### src/rtl/filt_mac_pkg.sv
// Shared types and constant helpers for the multichannel FIR MAC scheduler.
package filt_mac_pkg;

  typedef enum logic [1:0] {
    ST_IDLE = 2'd0,
    ST_LOAD = 2'd1,
    ST_MAC  = 2'd2,
    ST_DONE = 2'd3
  } state_t;

  // Index width for n items, never below one bit.
  function automatic int unsigned clog2_min1(input int unsigned n);
    int unsigned w;
    w = 0;
    while ((32'd1 << w) < n) w = w + 1;
    if (w == 0) w = 1;
    return w;
  endfunction

  // MAC steps per result: symmetric filters fold tap pairs.
  function automatic int unsigned calc_k(input int unsigned len, input bit symm);
    return symm ? (len + 1) / 2 : len;
  endfunction

  // (a + b) mod m for a, b < m; compare-and-subtract keeps non-power-of-2 wrap exact.
  function automatic int unsigned mod_add(input int unsigned a, input int unsigned b,
                                          input int unsigned m);
    int unsigned s;
    s = a + b;
    if (s >= m) s = s - m;
    return s;
  endfunction

endpackage

### src/rtl/filt_mac_rr_arb.sv
// Combinational round-robin arbiter: first pending channel at or after rr_ptr.
module filt_mac_rr_arb
  import filt_mac_pkg::*;
#(
  parameter int unsigned gp_num_ch = 2,
  localparam int unsigned ch_w = clog2_min1(gp_num_ch)
) (
  input  logic [gp_num_ch-1:0] pending,
  input  logic [ch_w-1:0]      rr_ptr,
  output logic [ch_w-1:0]      grant,
  output logic                 grant_vld
);

  logic [31:0] pend_ext;
  logic [31:0] idx;

  always_comb begin
    grant     = '0;
    grant_vld = 1'b0;
    idx       = '0;
    pend_ext  = 32'(pending);
    for (int unsigned i = 0; i < gp_num_ch; i++) begin
      idx = mod_add(32'(rr_ptr), i, gp_num_ch);
      if (!grant_vld && pend_ext[idx[4:0]]) begin
        grant     = ch_w'(idx);
        grant_vld = 1'b1;
      end
    end
  end

endmodule

### src/rtl/filt_mac_sched.sv
// Time-shares one serial FIR MAC between channels: request tracking, round-robin
// service, per-channel circular delay-line heads and MAC address/strobe sequencing.
module filt_mac_sched
  import filt_mac_pkg::*;
#(
  parameter int unsigned gp_num_ch       = 2,
  parameter int unsigned gp_coeff_length = 16,
  parameter int unsigned gp_symm         = 1,
  localparam int unsigned ch_w   = clog2_min1(gp_num_ch),
  localparam int unsigned addr_w = clog2_min1(gp_coeff_length),
  localparam int unsigned k_len  = calc_k(gp_coeff_length, gp_symm != 0),
  localparam int unsigned k_w    = clog2_min1(k_len)
) (
  input  logic                 i_clk,
  input  logic                 i_rst,
  input  logic                 i_ena,
  input  logic [gp_num_ch-1:0] i_smp_vld,
  output logic [ch_w-1:0]      o_ch,
  output logic                 o_wr_en,
  output logic [addr_w-1:0]    o_wr_addr,
  output logic [addr_w-1:0]    o_rd_addr_a,
  output logic [addr_w-1:0]    o_rd_addr_b,
  output logic [k_w-1:0]       o_coeff_addr,
  output logic                 o_acc_clr,
  output logic                 o_acc_en,
  output logic                 o_fold_en,
  output logic                 o_done,
  output logic [ch_w-1:0]      o_done_ch,
  output logic                 o_busy,
  output logic [gp_num_ch-1:0] o_ovf
);

  localparam int unsigned n_heads = 2 ** ch_w;
  localparam bit          l_odd   = (gp_coeff_length % 2) == 1;

  state_t                 state, state_n;
  logic [k_w-1:0]         kcnt, kcnt_n;
  logic [ch_w-1:0]        cur_ch, cur_ch_n;
  logic [ch_w-1:0]        rr_ptr, rr_ptr_n;
  logic [gp_num_ch-1:0]   pending, pending_n;
  logic [addr_w-1:0]      head [n_heads];
  logic [addr_w-1:0]      head_n [n_heads];

  logic [ch_w-1:0]        ch_n, done_ch_n;
  logic                   wr_en_n, acc_clr_n, acc_en_n, fold_n, done_n, busy_n;
  logic [addr_w-1:0]      wr_addr_n, rd_a_n, rd_b_n;
  logic [k_w-1:0]         coeff_n;
  logic [gp_num_ch-1:0]   ovf_n, clr;
  logic [addr_w-1:0]      new_head, cur_head;
  logic                   last_k;

  logic [ch_w-1:0]        grant;
  logic                   grant_vld;

  filt_mac_rr_arb #(
    .gp_num_ch (gp_num_ch)
  ) u_arb (
    .pending   (pending),
    .rr_ptr    (rr_ptr),
    .grant     (grant),
    .grant_vld (grant_vld)
  );

  // Next-state and registered-output values; strobes default low, addresses hold.
  always_comb begin
    state_n   = state;
    kcnt_n    = kcnt;
    cur_ch_n  = cur_ch;
    rr_ptr_n  = rr_ptr;
    head_n    = head;
    ch_n      = o_ch;
    wr_en_n   = 1'b0;
    wr_addr_n = o_wr_addr;
    rd_a_n    = o_rd_addr_a;
    rd_b_n    = o_rd_addr_b;
    coeff_n   = o_coeff_addr;
    acc_clr_n = 1'b0;
    acc_en_n  = 1'b0;
    fold_n    = o_fold_en;
    done_n    = 1'b0;
    done_ch_n = o_done_ch;
    busy_n    = o_busy;
    clr       = '0;
    new_head  = addr_w'(mod_add(32'(head[grant]), gp_coeff_length - 1, gp_coeff_length));
    cur_head  = head[cur_ch];
    last_k    = (kcnt == k_w'(k_len - 1));

    if (i_ena) begin
      busy_n = (state != ST_IDLE);
      case (state)
        ST_IDLE: begin
          if (|pending) state_n = ST_LOAD;
        end
        ST_LOAD: begin
          if (grant_vld) begin
            cur_ch_n       = grant;
            ch_n           = grant;
            head_n[grant]  = new_head;
            wr_en_n        = 1'b1;
            wr_addr_n      = new_head;
            fold_n         = 1'b0;
            clr            = gp_num_ch'(1) << grant;
            rr_ptr_n       = ch_w'(mod_add(32'(grant), 1, gp_num_ch));
            kcnt_n         = '0;
            state_n        = ST_MAC;
          end else begin
            state_n = ST_IDLE;
          end
        end
        ST_MAC: begin
          acc_en_n  = 1'b1;
          acc_clr_n = (kcnt == '0);
          coeff_n   = kcnt;
          rd_a_n    = addr_w'(mod_add(32'(cur_head), 32'(kcnt), gp_coeff_length));
          rd_b_n    = addr_w'(mod_add(32'(cur_head), gp_coeff_length - 1 - 32'(kcnt),
                                      gp_coeff_length));
          // The middle tap of an odd-length symmetric filter has no partner.
          fold_n    = (gp_symm != 0) && !(l_odd && last_k);
          if (last_k) state_n = ST_DONE;
          else        kcnt_n  = kcnt + k_w'(1);
        end
        ST_DONE: begin
          done_n    = 1'b1;
          done_ch_n = cur_ch;
          fold_n    = 1'b0;
          state_n   = (|pending) ? ST_LOAD : ST_IDLE;
        end
        default: state_n = ST_IDLE;
      endcase
    end

    // A request arriving while its channel is loaded re-arms it without overrun.
    pending_n = (pending & ~clr) | i_smp_vld;
    ovf_n     = o_ovf | (i_smp_vld & pending & ~clr);
  end

  always_ff @(posedge i_clk) begin
    if (i_rst) begin
      state        <= ST_IDLE;
      kcnt         <= '0;
      cur_ch       <= '0;
      rr_ptr       <= '0;
      pending      <= '0;
      head         <= '{default: '0};
      o_ch         <= '0;
      o_wr_en      <= 1'b0;
      o_wr_addr    <= '0;
      o_rd_addr_a  <= '0;
      o_rd_addr_b  <= '0;
      o_coeff_addr <= '0;
      o_acc_clr    <= 1'b0;
      o_acc_en     <= 1'b0;
      o_fold_en    <= 1'b0;
      o_done       <= 1'b0;
      o_done_ch    <= '0;
      o_busy       <= 1'b0;
      o_ovf        <= '0;
    end else begin
      state        <= state_n;
      kcnt         <= kcnt_n;
      cur_ch       <= cur_ch_n;
      rr_ptr       <= rr_ptr_n;
      pending      <= pending_n;
      head         <= head_n;
      o_ch         <= ch_n;
      o_wr_en      <= wr_en_n;
      o_wr_addr    <= wr_addr_n;
      o_rd_addr_a  <= rd_a_n;
      o_rd_addr_b  <= rd_b_n;
      o_coeff_addr <= coeff_n;
      o_acc_clr    <= acc_clr_n;
      o_acc_en     <= acc_en_n;
      o_fold_en    <= fold_n;
      o_done       <= done_n;
      o_done_ch    <= done_ch_n;
      o_busy       <= busy_n;
      o_ovf        <= ovf_n;
    end
  end

endmodule

### config.mk
export PLATFORM = asap7
export DESIGN_NAME = filt_mac_sched
export DESIGN_NICKNAME = d
export VERILOG_FILES = /design/src/rtl/filt_mac_pkg.sv /design/src/rtl/filt_mac_rr_arb.sv /design/src/rtl/filt_mac_sched.sv
export SDC_FILE = /design/constraint.sdc
export NUM_CORES = 1
export LEC_CHECK = 0
export ABC_AREA = 1
export BUFFER_PORTS_ARGS = -buffer_cell BUFx2_ASAP7_75t_R
export CAP_MARGIN = 20
export CORE_AREA = 1 1 11.1 9.3
export CORNER = BC
export DETAILED_ROUTE_END_ITERATION = 8
export DIE_AREA = 0 0 12.1 10.3
export PLACE_DENSITY = 0.61
export SLEW_MARGIN = 10
export SYNTH_ARGS = -nofsm -noshare
export SYNTH_HDL_FRONTEND = slang
export SYNTH_SLANG_ARGS = --single-unit
### constraint.sdc
# times in ps, capacitances in fF
create_clock -name i_clk -period 235 [get_ports i_clk]
set_input_delay 47 -clock i_clk [delete_from_list [all_inputs] [get_ports i_clk]]
set_output_delay 47 -clock i_clk [all_outputs]
set_load 0.5 [all_outputs]
==> results.py, run 1 <==
metrics = {
    "clock_network": {
        "clkSlewWorstSetupHoldPaths_ps": 28,
        "root_buffer": "BUFx2",
        "cts-resized-gates": 0,
        "ctsHtreeMaxLevel": 2,
        "cts.path.max_buffers": 2,
        "cts_setup_buffers": 0,
        "cts_tree": "built",
        "cts.sinks": 41,
        "numCtsBuffers": 5,
        "hold_buffers": 0,
        "clk_latency_ps": 39,
    },
    "synthesis": {
        "yosysTopAreaCell": "DFFHQNx1",
        "synthesis.nets": 269,
        "synth_most_common_cell": "INVx1",
        "synth.distinct_cells": 29,
        "ys_seq_area_share_pct": 38.10,
        "synthFlopType": "DFFHQNx1",
        "syn_inst": 262,
        "ys_seq_elements": 41,
        "ys_warn_count": 1,
        "synth.top_cells.by_count": "50 x INVx1, 41 x DFFHQNx1, 33 x NAND2x1",
        "postSynth.asyncResetShare_pct": 0,
        "synthesis.area_sq_um": 31.38,
        "synth.area.top_cells": "DFFHQNx1 38%, NAND2x1 9.2%, AOI21x1 8.2%, AO21x1 7.5%, INVx1 7.0%",
        "yosysTopAreaCellShare_pct": 38.10,
        "syn_avg_cell_area_sq_um": 0.1198,
    },
    "placed_design": {
        "place_area_sq_um": 34.96,
        "port_buffers": 29,
        "gp_congestion": 0.5320,
        "hpwl_microns": 418.5,
    },
    "global_routing": {
        "overflow": 0,
        "grt.total_usage_pct": 5.405,
        "grt_pass1_vias": 1912,
        "grt_max_degree": 18,
        "grt_pass1_wl_microns": 876,
    },
    "final_layout": {
        "fillers": 449,
        "final_util_pct": 43.80,
        "antennaDiodeCount": 0,
        "fin_area_sq_um": 35.63,
        "synthToLayoutAreaGrowth_pct": 13.57,
        "final_nets": 302,
        "drive_gt1_share_pct": 29.49,
    },
    "power": {
        "swShare_pct": 28.17,
        "vdd_ir_drop_max_uv": 3914,
        "powerDensity_nw_per_um2": 14450,
        "totalPowerFinal_uw": 514.8,
        "p_leak_uw": 0.02295,
        "p_sw_uw": 145.0,
        "pwr-share-comb_pct": 16.4,
        "p_seq_share_pct": 54.7,
        "p_clk_share_pct": 28.9,
        "p_int_uw": 369.7,
    },
    "setup_path": {
        "path_max_fanout": 6,
        "cp_data_arrival_time_ps": 225,
        "startpoint_type": "flop",
        "cp-end-kind": "flop",
        "rr_worst_depth": 7,
        "timing.rr.end": "o_rd_addr_b[1]$_SDFFE_PP0P_",
        "worstSetupPathType": "flop to flop",
        "path_cells": "INVx4 -> NAND2x1 -> AO21x1 -> INVx1 -> FAx1 -> AO21x1 -> AOI21x1",
        "crit_buf_inv": 2,
        "worst-endpoint-required_ps": 263,
        "critPathTopFamily": "flip-flops",
        "cp_common_cell": "AO21x1",
        "cpPeakStageDelay_ps": 63,
        "r2r-start": "cur_ch$_SDFFE_PP0P_",
        "cp_slowest_cell": "DFFHQNx1",
        "ff2ff_setup_slack_ps": 38,
    },
    "route": {
        "vias_per_cell": 5.862,
        "ant_nets": 0,
        "dr_total_vias": 2081,
        "drcViolationCount": 0,
        "wl_microns": 538,
        "drtPass1Iterations": 2,
        "m3_length_microns": 225,
        "wl_m2_microns": 263,
        "top_layer": "M5",
        "drtIter0Drc": 56,
        "wl_m4_microns": 39,
        "routedWlPerCell_microns": 1.515,
    },
    "floorplan": {
        "coreArea_sq_um": 81.36,
        "fp-row-count": 30,
        "fp.dieArea_sq_um": 124.6,
        "initial_core_util_pct": 38.57,
        "pin_count": 30,
        "die_x_microns": 12.10,
        "dieHeight_microns": 10.30,
    },
    "sta": {
        "fin_crit_sh_pct": 83.82,
        "setup_tns_ps": 0,
        "setup_violations": 0,
        "tightest_slew_ps": 75.72,
        "period_needed_ps": 197.0,
        "timing.hold.ws_ps": 20.45,
        "fmax_mhz": 5077,
        "slew_violations": 0,
        "rsz0062_at_grt": "false",
        "skew_ps": 3.178,
        "final_hold_viol_count": 0,
        "slew_headroom_pct": 76.34,
    },
    "hold_path": {
        "holdPathStages": 2,
        "hold_path_end": "pending[1]$_SDFF_PP0_",
        "min-delay-start": "i_smp_vld[1]",
        "min_path_type": "input port to flop",
    },
    "job": {
        "maxCapViolCount": 0,
    },
    "run_status": {
        "run_status": "finished, final reports clean",
    },
}
## cells by family after synthesis
logic type,after synthesis,synth area share (%)
flip-flops,41,38.10
XOR/XNOR,4,2.045
AND/OR/NAND/NOR,73,22.12
AO/OA/AOI/OAI,78,25.84
adder cells (fa/ha/maj),2,1.301
buffers and inverters,64,10.59
## cell usage in the layout, fill, tap and decap left out, types with 2 or more instances in the layout
cell / Yosys / layout
INVx1: 50 / 50
DFFHQNx1: 41 / 41
BUFx2: 5 / 34
NAND2x1: 33 / 33
AO21x1: 27 / 27
AOI21x1: 22 / 22
OA21x2: 18 / 18
NOR2x1: 14 / 14
AND3x1: 9 / 9
NAND2x2: 6 / 6
OAI21x1: 6 / 6
BUFx3: 2 / 6
AND2x2: 5 / 5
OA211x2: 4 / 4
INVx2: 3 / 3
XOR2x2: 3 / 3
INVx3: 1 / 2
FAx1: 2 / 2
## routing by layer
layer	up-vias	track usage [%]
M1	878	-
M2	1105	14.05
M3	81	9.064
M4	17	2.126
M5	0	1.347
M6	0	0
M7	-	0
## layout make-up
class	count	area [sq um]	share of cell area, %
Clock buffer	6	0.5978	1.678
Clock inverter	1	0.07290	0.2046
Inverter	55	2.522	7.079
Multi-Input combinational cell	157	16.10	45.17
Sequential cell	41	11.96	33.55
Tap cell	60	1.750	4.910
Timing Repair Buffer	35	2.639	7.406
## flip-flops by register name (all words and copies together) (netlist names), 2 cells and up
name,flops
kcnt,3
o_rd_addr_a,4
state,2
o_rd_addr_b,4
o_ovf,2
pending,2
o_coeff_addr,3
head,8
o_wr_addr,4
## how the worst max path moves through the flow
stage | startpoint | slack (ps) | to | cells past startpoint
finish | cur_ch$_SDFFE_PP0P_ | 38 | o_rd_addr_b[1]$_SDFFE_PP0P_ | 7
global route | cur_ch$_SDFFE_PP0P_ | 28 | o_rd_addr_b[1]$_SDFFE_PP0P_ | 7
CTS | cur_ch$_SDFFE_PP0P_ | 38 | o_rd_addr_b[1]$_SDFFE_PP0P_ | 7
detailed placement | cur_ch$_SDFFE_PP0P_ | 42 | o_rd_addr_a[2]$_SDFFE_PP0P_ | 7
global placement | cur_ch$_SDFFE_PP0P_ | 44 | o_rd_addr_a[2]$_SDFFE_PP0P_ | 7
floorplan | pending[1]$_SDFF_PP0_ | 57 | head[1]$_SDFFE_PP0P_ | 6
## per-stage QoR
| stage | setup WS (ps) | cells |
|---|---|---|
| global route | 28.22 | 355 |
| finish | 38.02 | 355 |
| global placement | 43.65 | 348 |
| CTS | 38.20 | 355 |
| floorplan | 56.86 | 262 |
| detailed placement | 41.61 | 348 |
## power groups by stage
stage | Sequential [uW] | Combinational (uW) | Clock [uW]
floorplan | 290 | 72.9 | 0
global placement | 292 | 84.4 | 0
detailed placement | 292 | 84.7 | 0
CTS | 282 | 85.0 | 153
global route | 282 | 88.9 | 159
finish | 282 | 84.4 | 149
No activity file was read; power rests on OpenSTA's default activity.
==> run 2: changes to the inputs <==
clock period = 200 ps   (was 235 ps; I/O delays follow)
==> results.py, run 2 (same netlist as run 1, synthesis figures left out) <==
metrics = {
    "floorplan": {
        "pin_count": 30,
        "coreArea_sq_um": 81.36,
        "dieHeight_microns": 10.30,
        "fp-row-count": 30,
        "initial_core_util_pct": 38.57,
        "die_x_microns": 12.10,
        "fp.dieArea_sq_um": 124.6,
    },
    "sta": {
        "slew_headroom_pct": 76.42,
        "fmax_mhz": 5353,
        "rsz0062_at_grt": "false",
        "skew_ps": 3.805,
        "fin_crit_sh_pct": 93.41,
        "slew_violations": 0,
        "final_hold_viol_count": 0,
        "setup_tns_ps": 0,
        "period_needed_ps": 186.8,
        "tightest_slew_ps": 75.44,
        "setup_violations": 0,
    },
    "final_layout": {
        "stdcell_count": 361,
        "synthToLayoutAreaGrowth_pct": 14.87,
        "final_nets": 307,
        "antennaDiodeCount": 0,
        "layout_commonest_cell": "INVx1",
        "most-common-layout-cells": "50 x INVx1, 40 x DFFHQNx1, 35 x BUFx2",
        "regArea_sq_um": 11.97,
        "fillers": 446,
        "largest_register_ffs": 8,
        "drive_gt1_share_pct": 31.23,
        "multi_input_area_sq_um": 16.10,
        "regMostFlops": "head",
    },
    "route": {
        "dr_total_vias": 2040,
        "vias_per_cell": 5.651,
        "drcViolationCount": 0,
        "wl_microns": 527,
        "drtIter0Drc": 54,
        "drtPass1Iterations": 2,
        "ant_nets": 0,
        "routedWlPerCell_microns": 1.460,
    },
    "clock_network": {
        "numCtsBuffers": 5,
        "cts.sinks": 41,
        "cts_tree": "built",
        "cts.path.max_buffers": 2,
        "clk_latency_ps": 40,
        "ctsHtreeMaxLevel": 2,
        "clkSlewWorstSetupHoldPaths_ps": 28,
        "root_buffer": "BUFx2",
    },
    "setup_path": {
        "cp-end-kind": "flop",
        "r2r-start": "cur_ch$_SDFFE_PP0P_",
        "timing.rr.end": "o_rd_addr_b[1]$_SDFFE_PP0P_",
        "cp_data_arrival_time_ps": 217,
        "worst-endpoint-required_ps": 230,
        "worstSetupPathType": "flop to flop",
        "ff2ff_setup_slack_ps": 13,
        "path_max_fanout": 6,
        "rr_worst_depth": 7,
        "startpoint_type": "flop",
    },
    "global_routing": {
        "overflow": 0,
        "grt_pass1_wl_microns": 875,
        "grt_max_degree": 18,
        "grt_pass1_vias": 1942,
        "grt.total_usage_pct": 5.393,
    },
    "hold_path": {
        "min-delay-start": "i_smp_vld[1]",
        "holdPathStages": 2,
        "hold_path_end": "pending[1]$_SDFF_PP0_",
        "min_path_type": "input port to flop",
    },
    "job": {
        "maxCapViolCount": 0,
    },
    "placed_design": {
        "hpwl_microns": 410.2,
        "gp_congestion": 0.5244,
        "dpl.cell_count": 353,
        "port_buffers": 29,
    },
    "power": {
        "powerDensity_nw_per_um2": 16430,
        "p_leak_uw": 0.02359,
        "vdd_ir_drop_max_uv": 4857,
    },
    "run_status": {
        "run_status": "finished, final reports clean",
    },
}
run 2: changes by cell type in the layout (fill, tap and decap cells not counted), sizes merged:
cell	previous run	this run
BUF	41	47
run 2: per-stage QoR:
stage / instance area (sq um) / util, % / hold slack (ps) / setup WS [ps] / total power [uW]
after floorplan: 31.38 / - / 35.13 / 21.86 / 426.5
after global placement: 35.40 / 43.51 / 36.40 / 8.418 / 444.4
after detailed placement: 35.40 / 43.51 / 36.36 / 7.645 / 444.3
after CTS: 36.03 / 44.28 / 12.38 / 7.060 / 596.6
after global routing: 36.04 / 44.30 / 10.68 / 1.509 / 608.5
final: 36.04 / 44.30 / 13.41 / 13.18 / 592.2
run 2: worst max-delay path by stage:
stage,endpoint,depth (start not counted),start,slack [ps]
5_1_grt,o_rd_addr_b[1]$_SDFFE_PP0P_,7,cur_ch$_SDFFE_PP0P_,2
3_3_place_gp,o_rd_addr_a[2]$_SDFFE_PP0P_,7,cur_ch$_SDFFE_PP0P_,8
2_1_floorplan,head[1]$_SDFFE_PP0P_,6,pending[1]$_SDFF_PP0_,22
4_1_cts,o_rd_addr_b[1]$_SDFFE_PP0P_,7,cur_ch$_SDFFE_PP0P_,7
3_5_place_dp,o_rd_addr_a[2]$_SDFFE_PP0P_,7,cur_ch$_SDFFE_PP0P_,8
6_report,o_rd_addr_b[1]$_SDFFE_PP0P_,7,cur_ch$_SDFFE_PP0P_,13
run 2: metal layers:
metal  vias up  track usage, %  share of wire, %  routed length (microns)
M1         889               -                 -                        -
M2        1060           13.75                50                      264
M3          74           9.283                41                      216
M4          17           2.030               6.8                       36
M5           0           1.413               1.9                       10
M6           0               0                 0                        0
M7           -               0                 0                        0
run 2: timing repair:
action	CTS	global route
hold buffers	0	0
endpoints found under the setup margin	0	1
gates resized for setup	0	1
setup buffers	0	0
run 2: cell type report:
type,instances,area share [%]
tap,60,4.854
clock inverter,1,0.2023
sequential,41,33.21
inverter,55,6.998
timing repair buffer,40,8.536
multi-input combinational,157,44.66
clock buffer,7,1.537
run 2: where the power goes:
group / total, uW / leakage, uW / switching [uW] / internal (uW)
logic: 102 / 0.0164 / 58.0 / 43.8
registers: 330 / 0.00677 / 8.40 / 321
clock network: 161 / 0.000397 / 106 / 55.1
total: 592 / 0.0236 / 172 / 420
run 2: worst max-delay path, cell delays in order, from the launching register on:
cell and delay [ps]:
DFFHQNx2 60, INVx4 15, NAND2x1 11, AO21x1 20, INVx1 12, FAx1 30, AO21x1 20, AOI21x1 9
